**src/rtl/params.sv**
```systemverilog
// rtl/params.sv - transition mode codes and modulation field widths
package params;

  localparam logic [7:0] TRANSITION_MODE_SYNC_IDX  = 8'h00;
  localparam logic [7:0] TRANSITION_MODE_SYS_TIME  = 8'h01;
  localparam logic [7:0] TRANSITION_MODE_GPIO      = 8'h02;
  localparam logic [7:0] TRANSITION_MODE_EXT       = 8'hF0;
  localparam logic [7:0] TRANSITION_MODE_IMMEDIATE = 8'hFF;

  localparam int unsigned MOD_CYCLE_W = 15;
  localparam int unsigned MOD_REP_W   = 16;

endpackage

```
**src/rtl/settings.sv**
```systemverilog
// rtl/settings.sv - modulation settings record delivered by the controller
package settings;

  import params::*;

  typedef struct packed {
    logic                              UPDATE;
    logic                              REQ_RD_SEGMENT;
    logic [7:0]                        TRANSITION_MODE;
    logic [63:0]                       TRANSITION_VALUE;
    logic [1:0][MOD_CYCLE_W-1:0]       CYCLE;
    logic [1:0][MOD_REP_W-1:0]         REP;
  } mod_settings_t;

endpackage

```
**src/rtl/mod_segment_gpio_sync.sv**
```systemverilog
// rtl/mod_segment_gpio_sync.sv - 4-bit two-flop synchroniser with rising-edge detect
module mod_segment_gpio_sync (
  input  logic       CLK,
  input  logic       RST,
  input  logic [3:0] gpio_i,
  output logic [3:0] rise_o
);

  logic [3:0] meta_q;
  logic [3:0] sync_q;
  logic [3:0] prev_q;

  // Two synchroniser stages followed by a history register for edge detection.
  always_ff @(posedge CLK) begin
    if (RST) begin
      meta_q <= '0;
      sync_q <= '0;
      prev_q <= '0;
    end else begin
      meta_q <= gpio_i;
      sync_q <= meta_q;
      prev_q <= sync_q;
    end
  end

  assign rise_o = sync_q & ~prev_q;

endmodule

```
**src/rtl/mod_segment_sequencer.sv**
```systemverilog
// rtl/mod_segment_sequencer.sv - modulation segment sequencer; GPIO trigger mode under MOD_SEGMENT_SEQUENCER_GPIO_EN
module mod_segment_sequencer #(
  parameter int unsigned CYCLE_W = 15,
  parameter logic [15:0] REP_INF = 16'hFFFF
) (
  input  logic                    CLK,
  input  logic                    RST,
  input  settings::mod_settings_t MOD_SETTINGS,
  input  logic [63:0]             SYS_TIME,
  input  logic [3:0]              GPIO_IN,
  input  logic                    SAMPLE_TICK,
  input  logic [CYCLE_W-1:0]      IDX,
  output logic                    SEGMENT,
  output logic                    SWAP,
  output logic                    STOP,
  output logic                    BAD_MODE
);

  import params::*;

`ifdef MOD_SEGMENT_SEQUENCER_GPIO_EN
  typedef enum logic [2:0] {
    ST_RUN, ST_WAIT_IDX, ST_WAIT_TIME, ST_WAIT_GPIO, ST_EXT_RUN
  } state_e;
`else
  typedef enum logic [2:0] {
    ST_RUN, ST_WAIT_IDX, ST_WAIT_TIME, ST_EXT_RUN
  } state_e;
`endif

  state_e      state_q, state_d;
  logic        seg_q, seg_d;
  logic        swap_q, swap_d;
  logic        stop_q, stop_d;
  logic        bad_q, bad_d;
  logic [15:0] cnt_q, cnt_d;
  logic        req_seg_q, req_seg_d;
  logic [63:0] val_q, val_d;
  // go_q holds a swap decided on the previous edge; it lands on the next one.
  logic        go_q, go_d;
  logic        go_seg_q, go_seg_d;

  logic        loop_end;
  logic [15:0] rep_cur;
  logic        trig;
  logic        trig_seg;
  logic        upd_valid;

  assign loop_end = SAMPLE_TICK && (IDX == MOD_SETTINGS.CYCLE[seg_q][CYCLE_W-1:0]);
  assign rep_cur  = MOD_SETTINGS.REP[seg_q];

`ifdef MOD_SEGMENT_SEQUENCER_GPIO_EN
  logic [3:0] gpio_rise;
  logic       gpio_trig;

  mod_segment_gpio_sync u_gpio_sync (
    .CLK    (CLK),
    .RST    (RST),
    .gpio_i (GPIO_IN),
    .rise_o (gpio_rise)
  );

  assign gpio_trig = gpio_rise[val_q[1:0]];
`else
  logic unused_gpio;
  assign unused_gpio = ^GPIO_IN;
`endif

  // Register stage for state, pending request and the registered outputs.
  always_ff @(posedge CLK) begin
    if (RST) begin
      state_q   <= ST_RUN;
      seg_q     <= 1'b0;
      swap_q    <= 1'b0;
      stop_q    <= 1'b0;
      bad_q     <= 1'b0;
      cnt_q     <= '0;
      req_seg_q <= 1'b0;
      val_q     <= '0;
      go_q      <= 1'b0;
      go_seg_q  <= 1'b0;
    end else begin
      state_q   <= state_d;
      seg_q     <= seg_d;
      swap_q    <= swap_d;
      stop_q    <= stop_d;
      bad_q     <= bad_d;
      cnt_q     <= cnt_d;
      req_seg_q <= req_seg_d;
      val_q     <= val_d;
      go_q      <= go_d;
      go_seg_q  <= go_seg_d;
    end
  end

  // Next state: loop counting, wait triggers, update decode, then landing of a decided swap.
  always_comb begin
    state_d   = state_q;
    seg_d     = seg_q;
    swap_d    = 1'b0;
    stop_d    = stop_q;
    bad_d     = 1'b0;
    cnt_d     = cnt_q;
    req_seg_d = req_seg_q;
    val_d     = val_q;
    go_d      = 1'b0;
    go_seg_d  = go_seg_q;
    trig      = 1'b0;
    trig_seg  = req_seg_q;
    upd_valid = 1'b0;

    if (state_q != ST_EXT_RUN && !stop_q && loop_end) begin
      cnt_d = cnt_q + 16'd1;
      if (rep_cur != REP_INF && cnt_q == rep_cur) begin
        stop_d = 1'b1;
      end
    end

    case (state_q)
      ST_WAIT_IDX:  trig = loop_end && !stop_q;
      ST_WAIT_TIME: trig = (SYS_TIME >= val_q);
`ifdef MOD_SEGMENT_SEQUENCER_GPIO_EN
      ST_WAIT_GPIO: trig = gpio_trig;
`endif
      ST_EXT_RUN: begin
        trig     = loop_end;
        trig_seg = ~(go_q ? go_seg_q : seg_q);
      end
      default: trig = 1'b0;
    endcase

    if (trig) begin
      go_d     = 1'b1;
      go_seg_d = trig_seg;
      if (state_q != ST_EXT_RUN) begin
        state_d = ST_RUN;
      end
    end

    // A valid update discards any trigger found on this same edge.
    if (MOD_SETTINGS.UPDATE) begin
      upd_valid = 1'b1;
      case (MOD_SETTINGS.TRANSITION_MODE)
        TRANSITION_MODE_IMMEDIATE: begin
          go_d     = 1'b1;
          go_seg_d = MOD_SETTINGS.REQ_RD_SEGMENT;
          state_d  = ST_RUN;
        end
        TRANSITION_MODE_SYNC_IDX: begin
          if (stop_q) begin
            go_d     = 1'b1;
            go_seg_d = MOD_SETTINGS.REQ_RD_SEGMENT;
            state_d  = ST_RUN;
          end else begin
            go_d    = 1'b0;
            state_d = ST_WAIT_IDX;
          end
        end
        TRANSITION_MODE_SYS_TIME: begin
          go_d    = 1'b0;
          state_d = ST_WAIT_TIME;
        end
`ifdef MOD_SEGMENT_SEQUENCER_GPIO_EN
        TRANSITION_MODE_GPIO: begin
          go_d    = 1'b0;
          state_d = ST_WAIT_GPIO;
        end
`else
        TRANSITION_MODE_GPIO: begin
          bad_d     = 1'b1;
          upd_valid = 1'b0;
        end
`endif
        TRANSITION_MODE_EXT: begin
          go_d     = 1'b1;
          go_seg_d = MOD_SETTINGS.REQ_RD_SEGMENT;
          state_d  = ST_EXT_RUN;
        end
        default: begin
          bad_d     = 1'b1;
          upd_valid = 1'b0;
        end
      endcase
      if (upd_valid) begin
        req_seg_d = MOD_SETTINGS.REQ_RD_SEGMENT;
        val_d     = MOD_SETTINGS.TRANSITION_VALUE;
      end
    end

    // Landing a swap restarts loop accounting regardless of what counted above.
    if (go_q) begin
      seg_d  = go_seg_q;
      swap_d = 1'b1;
      cnt_d  = '0;
      stop_d = 1'b0;
    end
  end

  assign SEGMENT  = seg_q;
  assign SWAP     = swap_q;
  assign STOP     = stop_q;
  assign BAD_MODE = bad_q;

endmodule

```
**config.mk**
```make
export PLATFORM = asap7
export DESIGN_NAME = mod_segment_sequencer
export DESIGN_NICKNAME = d
export VERILOG_FILES = /design/src/rtl/params.sv /design/src/rtl/settings.sv /design/src/rtl/mod_segment_gpio_sync.sv /design/src/rtl/mod_segment_sequencer.sv
export SDC_FILE = /design/constraint.sdc
export NUM_CORES = 1
export LEC_CHECK = 0
export BUFFER_PORTS_ARGS = -buffer_cell BUFx2_ASAP7_75t_R
export CAP_MARGIN = 20
export CORE_ASPECT_RATIO = 0.5
export CORE_MARGIN = 3
export CORE_UTILIZATION = 48
export CORNER = BC
export CTS_CLUSTER_SIZE = 40
export DETAILED_ROUTE_END_ITERATION = 6
export PLACE_DENSITY = 0.8
export SYNTH_ARGS = -nofsm -noshare
export SYNTH_HDL_FRONTEND = slang
export SYNTH_SLANG_ARGS = --single-unit
```
**constraint.sdc**
```tcl
# times in ps, capacitances in fF
create_clock -name CLK -period 350 [get_ports CLK]
set_clock_uncertainty 20 [all_clocks]
set_input_delay 35 -clock CLK [delete_from_list [all_inputs] [get_ports CLK]]
set_output_delay 35 -clock CLK [all_outputs]
set_load 0.5 [all_outputs]
```
==> results.md, run 1 <==
- Final wirelength: about 2.6 mm
- Max rail drop VDD: between 3 and 4 mV
- WL M4: 262 µm
- Synthesis Warnings: 1
- Clk slew on worst S/H paths: 24 ps
- Syn avg cell area: around 0.13 µm²
- Synthesized instance count: 658
- Dominant cell type by area after synthesis: DFFHQNx1
- Post-synth top area share: 0.302
- Placer Congestion: about 0.56
- Die width: 25.0 µm
- Vias per cell: just over 7
- Setup violators final: 0
- Die ar.: ~400 µm²
- Root Driver: BUFx4
- Inserted Clock Buffers: 9
- CTS tree: done
- Ant diodes: 0
- Library cells used by synthesis: 36
- PwrDens: around 7500 nW/µm²
- Setup crit start kind: register
- Total GRT Usage: 0.0780
- Initial Util: 0.498
- Worst Hold Margin: roughly 5.2 ps
- Vias in the first global route: 7811
- I/O pins: 226
- Slew @ Worst Pin: 122 ps
- Hpwl dp: 2.04 mm
- Cell total after placement: between 900 and 1000
- Fill count: 870
- WS Path Type: register to register
- Syn Nets: slightly below 900
- Share of flip-flops with an asynchronous set or reset: 0
- Sink Count: 90
- Pin count of the biggest net entering global routing: 72
- Hold Fails Final Rpt: 0
- Sequential cell area fraction in the yosys report: 0.302
- DR WL M3: between 1 and 1.5 mm
- Iter 0 DRT Violations: ~230
- Worst Setup End Kind: register
- Leakage Power: a little under 80 nW
- Antenna viol nets, final: 0
- DR vias: 7821
- Max Fclk: roughly 3000 MHz
- Most common cell after layout, fill and taps aside: BUFx2
- Area contributors post-synth: DFFHQNx1 (30%), OA211x2 (13%), XOR2x2 (9.0%)
- Die H: approximately 16 µm
- Final Critical Period: about 340 ps
- First-pass GRT wire length: roughly 3.9 mm
- Worst skew pair latency: roughly 50 ps
- Overall Power: slightly below 900 µW
- # port buffers: approximately 220
- Max-cap violations: 0
- WL per Instance: 2.38 µm
- Drt pass-1 iters: 4
- H-tree levels: 3
- Worst min-delay path class: input port to register
- Max FO, Critical Path: 11
- Arr. time, crit path: between 300 and 400 ps
- DRC viols: 0
- Ys flop type: DFFHQNx1
- Final period utilization: 0.971
- #FFs+latches synth: 90
- Final TNS setup: 0 ps
- M2 wire length: ~720 µm
- Core Box Area: roughly 170 µm²
- Fraction of layout cells with a size suffix above 1: 0.631
- Layout Nets: about 1200
- CTS max path bufs: 2
- Congestion Overflow GR: 0
- Row count: 34
- RSZ-0062 raised after global routing: no
- Non-Filler Instances: 1088
- Most frequent cells in the layout: BUFx2 (359), OA211x2 (96), DFFHQNx1 (90)
- Cell Area, Synth: a little under 90 µm²
- Layout Utilization: 0.671
- Area growth, synth to finish: 34.6%
- Worst EP required: around 380 ps
- Max Transition Viols Final: 0
- Status: complete, no violations
- Max_slew headroom: 0.619
critical path, cell delays in order (launching register included):
cell	delay, ps
DFFHQNx1	42
BUFx6f	18
BUFx6f	18
NAND2x1	8
OA211x2	27
AO21x1	16
OR5x1	32
OR5x1	30
OR5x1	42
BUFx3	18
OR3x1	22
XOR2x2	25
AND2x2	14
sequential cells by signal (all words and copies together) (netlist names):
signal / cells
SEGMENT: 1
STOP: 1
state_q: 3
SWAP: 1
go_seg_q: 1
cnt_q: 16
go_q: 1
req_seg_q: 1
BAD_MODE: 1
val_q: 64
path summary, 6_finish.rpt:
kind	start	end	slack, ps	cells past startpoint
worst max-delay path	SEGMENT	cnt_q[9]	10	12
worst min-delay path	MOD_SETTINGS[134]	go_seg_q	5	4
worst max register to register	SEGMENT	cnt_q[9]	10	12
worst min register to register	go_seg_q	SEGMENT	20	1
final cells by class:
cell class,count,area [µm²],area share
Sequential cell,90,26.2,0.224
Tap cell,68,1.98,0.0169
Clock inverter,4,0.671,0.00573
Clock buffer,12,1.62,0.0138
Timing Repair Buffer,379,28.3,0.242
Multi-Input combinational cell,513,57.3,0.489
Inverter,22,1.02,0.00871
metal layers:
layer,track usage,share of wire
M4,0.0344,0.10
M3,0.145,0.44
M6,0,0
M2,0.127,0.28
M5,0.0808,0.17
M7,0,0
kinds of logic after synthesis:
| kind of cell | after synthesis | share of synthesized area |
|---|---|---|
| AOI/OAI and AO/OA | 213 | 0.281 |
| DFF | 90 | 0.302 |
| xor gates and xnor gates | 70 | 0.129 |
| adders and majority gates | 7 | 0.0106 |
| and+or+nand+nor | 223 | 0.236 |
| buffers and inverters | 55 | 0.0417 |
timing repair:
item	CTS	global route
gates resized for setup	0	2
hold endpoints to repair	72	0
setup buffers	0	2
setup endpoints to repair	0	3
hold buffers	138	0
cell usage after synthesis (6+ instances only):
cell	n
OR2x2	12
INVx1	21
XOR2x2	49
DFFHQNx1	90
XNOR2x2	21
OR3x1	12
NOR2x1	10
AND5x1	6
AOI211x1	6
AOI21x1	9
AO22x1	15
OAI21x1	8
OA21x2	11
BUFx2	28
AO221x1	7
AND2x2	46
NAND2x1	79
AND4x1	15
AND3x1	17
AO21x1	49
OA211x2	96
MAJx2	7
OR4x1	14
OR5x1	9
where the power goes:
group	switching [mW]	internal (mW)	leakage (nW)
clock network	0.152	0.131	1.76
registers	0.00317	0.389	14.8
logic	0.0724	0.135	61.3
through the flow:
step / cell area [µm²] / setup WS [ps]
after floorplan: 87.2 / -1.25
after global placement: 105 / 1.95
after detailed placement: 105 / -0.330
after CTS: 117 / 4.26
after global routing: 117 / 1.97
final: 117 / 10.2
No activity file was read; power rests on OpenSTA's default activity.
==> inputs of run 2 (changes only) <==
==> constraint.sdc (replaced) <==
# times in ps, capacitances in fF
create_clock -name CLK -period 350 [get_ports CLK]
set_clock_uncertainty 20 [all_clocks]
set_input_delay 70 -clock CLK [delete_from_list [all_inputs] [get_ports CLK]]
set_output_delay 70 -clock CLK [all_outputs]
set_load 0.5 [all_outputs]
==> results.md, run 2 (synthesis gave the netlist of run 1 again) <==
- Slew @ Worst Pin: 124 ps (was 122 ps)
- Cell total after placement: 932 (unchanged)
- Hpwl dp: 2.04 mm (about the same)
- Hold Crit Endpoint: go_q (was go_seg_q)
- Fraction of layout cells with a size suffix above 1: 0.573 (was 0.631)
- Power Internal: 667 µW (was 655 µW)
- Iter 0 DRT Violations: 169 (was 226)
- Drt pass-1 iters: 4 (unchanged)
- I/O pins: 226 (unchanged)
- Row count: 34 (unchanged)
- Antenna viol nets, final: 0 (unchanged)
- Max reg flops: 64 (unchanged)
- PwrDens: 8200 nW/µm² (was 7530 nW/µm²)
- Worst EP required: 372 ps (was 376 ps)
- Setup crit start kind: register (unchanged)
- Clock power frac: 0.358 (was 0.320)
- Arr. time, crit path: 364 ps (was 365 ps)
- Most frequent cells in the layout: BUFx2 (221), OA211x2 (96), DFFHQNx1 (90) (was BUFx2 (359), OA211x2 (96), DFFHQNx1 (90))
- Worst Setup End Kind: register (unchanged)
- Status: complete, no violations (unchanged)
- Final instance area: 107 µm² (was 117 µm²)
- Biggest register: val_q (unchanged)
- Worst R2R Setup Slack: 8 ps (was 10 ps)
- Hold Crit Start: RST (was MOD_SETTINGS[134])
- Placer Congestion: 0.541 (was 0.555)
- DR vias: 7121 (was 7821)
- R2R depth: 12 (unchanged)
- Die width: 25.0 µm (unchanged)
- Reg-to-reg endpoint: cnt_q[8] (was cnt_q[9])
- Register share of total power: 0.447 (was 0.445)
- Sink Count: 90 (unchanged)
- Die ar.: 389 µm² (unchanged)
- Worst skew pair latency: 50 ps (about the same)
- Clk slew on worst S/H paths: 20 ps (was 24 ps)
- Gate power share: 0.195 (was 0.235)
- Post-Place Worst Slack: -4.23 ps (was -0.330 ps)
- Max FO, Critical Path: 16 (was 11)
- Total GRT Usage: 0.0726 (was 0.0780)
- Most common cell on crit path: OR5x1 (unchanged)
- Core Box Area: 174 µm² (unchanged)
- Area growth, synth to finish: 23.0% (was 34.6%)
- WL per Instance: 2.54 µm (was 2.38 µm)
- Top Registers: val_q x64, cnt_q x16, state_q x3 (unchanged)
- Worst Hold Margin: 11.0 ps (was 5.18 ps)
- H-tree levels: 3 (unchanged)
- # port buffers: 221 (unchanged)
- CP Cell Sequence: BUFx4f, AND2x2, AO21x1, XOR2x2, OR5x1, OR5x1, OR5x1, BUFx3, BUFx3, OR2x2, NAND2x1, AND3x1 (was BUFx6f, BUFx6f, NAND2x1, OA211x2, AO21x1, OR5x1, OR5x1, OR5x1, BUFx3, OR3x1, XOR2x2, AND2x2)
- Layout Nets: 1097 (was 1237)
- Setup Buffers After CTS: 0 (unchanged)
- Switch share: 0.240 (was 0.258)
- Initial Util: 0.498 (unchanged)
- Final period utilization: 0.976 (was 0.971)
- Hold Fails Final Rpt: 0 (unchanged)
- Max Transition Viols Final: 0 (unchanged)
- RSZ-0062 raised after global routing: no (unchanged)
- Max-cap violations: 0 (unchanged)
- CTS max path bufs: 2 (unchanged)
- Placed cell area: 105 µm² (about the same)
- Slowest-stage cell, CP: DFFHQNx1 (unchanged)
- Max Fclk: 2930 MHz (was 2940 MHz)
- Inserted Clock Buffers: 9 (unchanged)
- DRC viols: 0 (unchanged)
- Fill count: 946 (was 870)
- Overall Power: 877 µW (was 882 µW)
- Worst min-delay path class: input port to register (unchanged)
- Leakage Power: 71.9 nW (was 77.9 nW)
- Hold path cells: 2 (was 4)
- Vias per cell: 7.51 (was 7.19)
- Root Driver: BUFx4 (unchanged)
- Worst Slack Setup Final: 8.26 ps (was 10.2 ps)
- First-pass GRT wire length: 3.58 mm (was 3.89 mm)
- Final wirelength: 2.41 mm (was 2.58 mm)
- Vias in the first global route: 7067 (was 7811)
- Final Critical Period: 342 ps (was 340 ps)
- Worst r2r src: SEGMENT (unchanged)
- Ant diodes: 0 (unchanged)
- Slowest Stage Delay on Critical Path: 47 ps (was 42 ps)
- Pin count of the biggest net entering global routing: 72 (unchanged)
- Congestion Overflow GR: 0 (unchanged)
- WS Path Type: register to register (unchanged)
- CTS tree: done (unchanged)
- Non-Filler Instances: 948 (was 1088)
- Max_slew headroom: 0.613 (was 0.619)
- Most common cell after layout, fill and taps aside: BUFx2 (unchanged)
- Sw Pwr: 210 µW (was 227 µW)
- Setup violators final: 0 (unchanged)
- Max rail drop VDD: 3.10 mV (was 3.93 mV)
- Die H: 15.5 µm (unchanged)
run 2: worst max-delay path by stage:
| stage | from | to | slack, ps | depth (start not counted) |
|---|---|---|---|---|
| 2_1_floorplan | MOD_SETTINGS[42] | cnt_q[12] | -5 | 11 |
| 3_3_place_gp | MOD_SETTINGS[42] | cnt_q[9] | -4 | 11 |
| 3_5_place_dp | MOD_SETTINGS[42] | cnt_q[9] | -4 | 11 |
| 4_1_cts | SEGMENT | cnt_q[9] | 5 | 11 |
| 5_1_grt | SEGMENT | cnt_q[8] | 0.4 | 12 |
| 6_report | SEGMENT | cnt_q[8] | 8 | 12 |
run 2: critical path: cells and delay by family, from the launching register on:
family | cells | cell delay [ps]
buf+inv | 3 | 55
xor+xnor | 1 | 21
compound gates | 1 | 16
simple gates | 7 | 170
flops | 1 | 47
run 2: through the flow:
step,util,TNS [ps]
6_report,0.613,0
5_1_grt,0.613,0
4_1_cts,0.613,0
3_5_place_dp,0.599,-11.6
3_3_place_gp,0.599,-10.3
2_1_floorplan,-,-5.07
run 2: final cells by class:
| cell class | count | area [µm²] | share of cell area |
|---|---|---|---|
| sequential | 90 | 26.2 | 0.245 |
| clock buffer | 13 | 2.14 | 0.0200 |
| clock inverter | 3 | 0.262 | 0.00245 |
| timing repair buffer | 239 | 18.1 | 0.169 |
| tap | 68 | 1.98 | 0.0185 |
| inverter | 22 | 1.02 | 0.00954 |
| multi-input combinational | 513 | 57.2 | 0.535 |
run 2: per-layer routing:
| layer | wire [µm] | track usage | vias up |
|---|---|---|---|
| M1 | - | - | 2855 |
| M2 | 694 | 0.120 | 3639 |
| M3 | 968 | 0.122 | 393 |
| M4 | 236 | 0.0333 | 230 |
| M5 | 509 | 0.0902 | 4 |
| M6 | 0 | 0 | 0 |
| M7 | 0 | 0 | - |
run 2: repair_timing:
action / in CTS / in global routing
resized for setup: 0 / 3
setup endpoints to repair: 0 / 4
hold buffers: 0 / 0
run 2: power groups by stage:
stage / clock network [mW] / logic (mW) / registers (mW)
floorplan: 0 / 0.0991 / 0.408
global placement: 0 / 0.168 / 0.408
detailed placement: 0 / 0.171 / 0.408
CTS: 0.317 / 0.171 / 0.392
global route: 0.329 / 0.178 / 0.392
finish: 0.314 / 0.171 / 0.392
==> inputs of run 3 (changes only) <==
--- a/config.mk
+++ b/config.mk
@@ -11,8 +11,10 @@
 export CORE_MARGIN = 3
 export CORE_UTILIZATION = 48
 export CORNER = BC
+export CTS_BUF_LIST = BUFx4_ASAP7_75t_R
 export CTS_CLUSTER_SIZE = 40
 export DETAILED_ROUTE_END_ITERATION = 6
+export MAX_ROUTING_LAYER = M5
 export PLACE_DENSITY = 0.8
 export SYNTH_ARGS = -nofsm -noshare
 export SYNTH_HDL_FRONTEND = slang
==> results.md, run 3 (synthesis gave the netlist of run 1 again) <==
- Status: complete, no violations (unchanged)
- Placed cell area: 105 µm² (unchanged)
- Drt pass-1 iters: 3 (was 4)
- Setup crit start kind: register (unchanged)
- CTS max path bufs: 2 (unchanged)
- Setup violators final: 0 (unchanged)
- Clk slew on worst S/H paths: 21 ps (was 20 ps)
- Area growth, synth to finish: 22.0% (was 23.0%)
- Hpwl dp: 2.03 mm (was 2.04 mm)
- DR vias: 7104 (was 7121)
- Antenna viol nets, final: 0 (unchanged)
- Overall Power: 782 µW (was 877 µW)
- Layout Nets: 1098 (was 1097)
- Final period utilization: 0.974 (was 0.976)
- Most frequent cells in the layout: BUFx2 (221), OA211x2 (96), DFFHQNx1 (90) (unchanged)
- Die width: 25.0 µm (unchanged)
- Max rail drop VDD: 2.26 mV (was 3.10 mV)
- Hold_buf cts: 0 (unchanged)
- Max Fclk: 2930 MHz (about the same)
- Fraction of layout cells with a size suffix above 1: 0.573 (about the same)
- Die ar.: 389 µm² (unchanged)
- H-tree levels: 3 (unchanged)
- Core Box Area: 174 µm² (unchanged)
- Max Transition Viols Final: 0 (unchanged)
- Total GRT Usage: 0.0945 (was 0.0726)
- Final instance area: 106 µm² (was 107 µm²)
- Hold Crit Start: RST (unchanged)
- First-pass GRT wire length: 3.58 mm (about the same)
- Initial Util: 0.498 (unchanged)
- Die H: 15.5 µm (unchanged)
- Root Driver: BUFx4 (unchanged)
- PwrDens: 7370 nW/µm² (was 8200 nW/µm²)
- Worst skew pair latency: 51 ps (was 50 ps)
- Worst EP required: 372 ps (about the same)
- # port buffers: 221 (unchanged)
- Congestion Overflow GR: 0 (unchanged)
- Final wirelength: 2.41 mm (about the same)
- RSZ-0062 raised after global routing: no (unchanged)
- Layout Utilization: 0.608 (was 0.613)
- Top Registers: val_q x64, cnt_q x16, state_q x3 (unchanged)
- Ant diodes: 0 (unchanged)
- Max reg flops: 64 (unchanged)
- Inserted Clock Buffers: 9 (unchanged)
- Worst Hold Margin: 10.1 ps (was 11.0 ps)
- Iter 0 DRT Violations: 151 (was 169)
- WS Path Type: register to register (unchanged)
- Vias in the first global route: 6862 (was 7067)
- Final TNS setup: 0 ps (unchanged)
- Worst setup path startpoint: SEGMENT (unchanged)
- Fill count: 931 (was 946)
- Biggest register: val_q (unchanged)
- Vias per cell: 7.49 (was 7.51)
- Sink Count: 90 (unchanged)
- Most common cell after layout, fill and taps aside: BUFx2 (unchanged)
- Area of the multi-input gates: 57.2 µm² (unchanged)
- Hold Fails Final Rpt: 0 (unchanged)
- Arr. time, crit path: 363 ps (was 364 ps)
- Placer Congestion: 0.590 (was 0.541)
- Row count: 34 (unchanged)
- I/O pins: 226 (unchanged)
- Pin count of the biggest net entering global routing: 72 (unchanged)
- Final Critical Period: 341 ps (was 342 ps)
- Worst r2r src: SEGMENT (unchanged)
- Worst Setup End Kind: register (unchanged)
- CTS tree: done (unchanged)
- Leakage Power: 71.2 nW (was 71.9 nW)
- Slew @ Worst Pin: 134 ps (was 124 ps)
- Max_slew headroom: 0.581 (was 0.613)
- FF/Latch Area: 26.2 µm² (unchanged)
- DRC viols: 0 (unchanged)
- Worst min-delay path class: input port to register (unchanged)
- Max-cap violations: 0 (unchanged)
- WL per Instance: 2.54 µm (about the same)
- Max FO, Critical Path: 16 (unchanged)
-- run 3: changes by cell type in the layout (fill, tap and decap cells not counted), sizes merged --
cell,before,now
INV,25,29
BUF,252,249
-- run 3: routing by layer --
metal | up-vias | GRT usage | wire length, µm
M1 | 2857 | - | -
M2 | 3645 | 0.122 | 729
M3 | 392 | 0.137 | 1060
M4 | 210 | 0.0305 | 207
M5 | 0 | 0.0707 | 413
M6 | 0 | - | 0
M7 | - | - | 0
-- run 3: final timing paths --
path,endpoint,slack [ps],depth (start not counted)
worst max-delay path,cnt_q[9],9,11
worst min-delay path,go_q,10,2
worst max register to register,cnt_q[9],9,11
worst min register to register,SEGMENT,22,1
-- run 3: repair_timing --
| action | CTS | global route |
|---|---|---|
| resized for setup | 0 | 4 |
| setup buffers | 0 | 1 |
| setup endpoints to repair | 0 | 4 |
-- run 3: power breakdown --
| part | internal [mW] | leakage [nW] | switching [mW] |
|---|---|---|---|
| Clock | 0.0727 | 1.06 | 0.146 |
| Combinational | 0.109 | 55.3 | 0.0621 |
| Sequential | 0.389 | 14.8 | 0.00316 |
| Total | 0.571 | 71.2 | 0.212 |
-- run 3: area by class of cell --
cell class	instances	share of cell area
clock buffer	9	0.00865
clock inverter	7	0.00508
inverter	22	0.00962
multi-input combinational	513	0.539
sequential	90	0.247
tap	68	0.0187
timing repair buffer	240	0.172
-- run 3: metrics by stage --
| stage | setup WS, ps | instances |
|---|---|---|
| after global routing | 0.904 | 949 |
| after CTS | 2.62 | 948 |
| final | 9.00 | 949 |
| after floorplan | -5.07 | 658 |
| after detailed placement | -4.07 | 932 |
| after global placement | -3.97 | 932 |
-- run 3: critical path, cell delays in order (launching register included) --
cell and delay, ps:
DFFHQNx1 49, BUFx6f 22, AND2x4 17, AO21x1 16
XOR2x2 21, OR5x1 32, OR5x1 36, OR5x1 42
BUFx3 18, OR3x1 21, XOR2x2 24, AND2x2 14
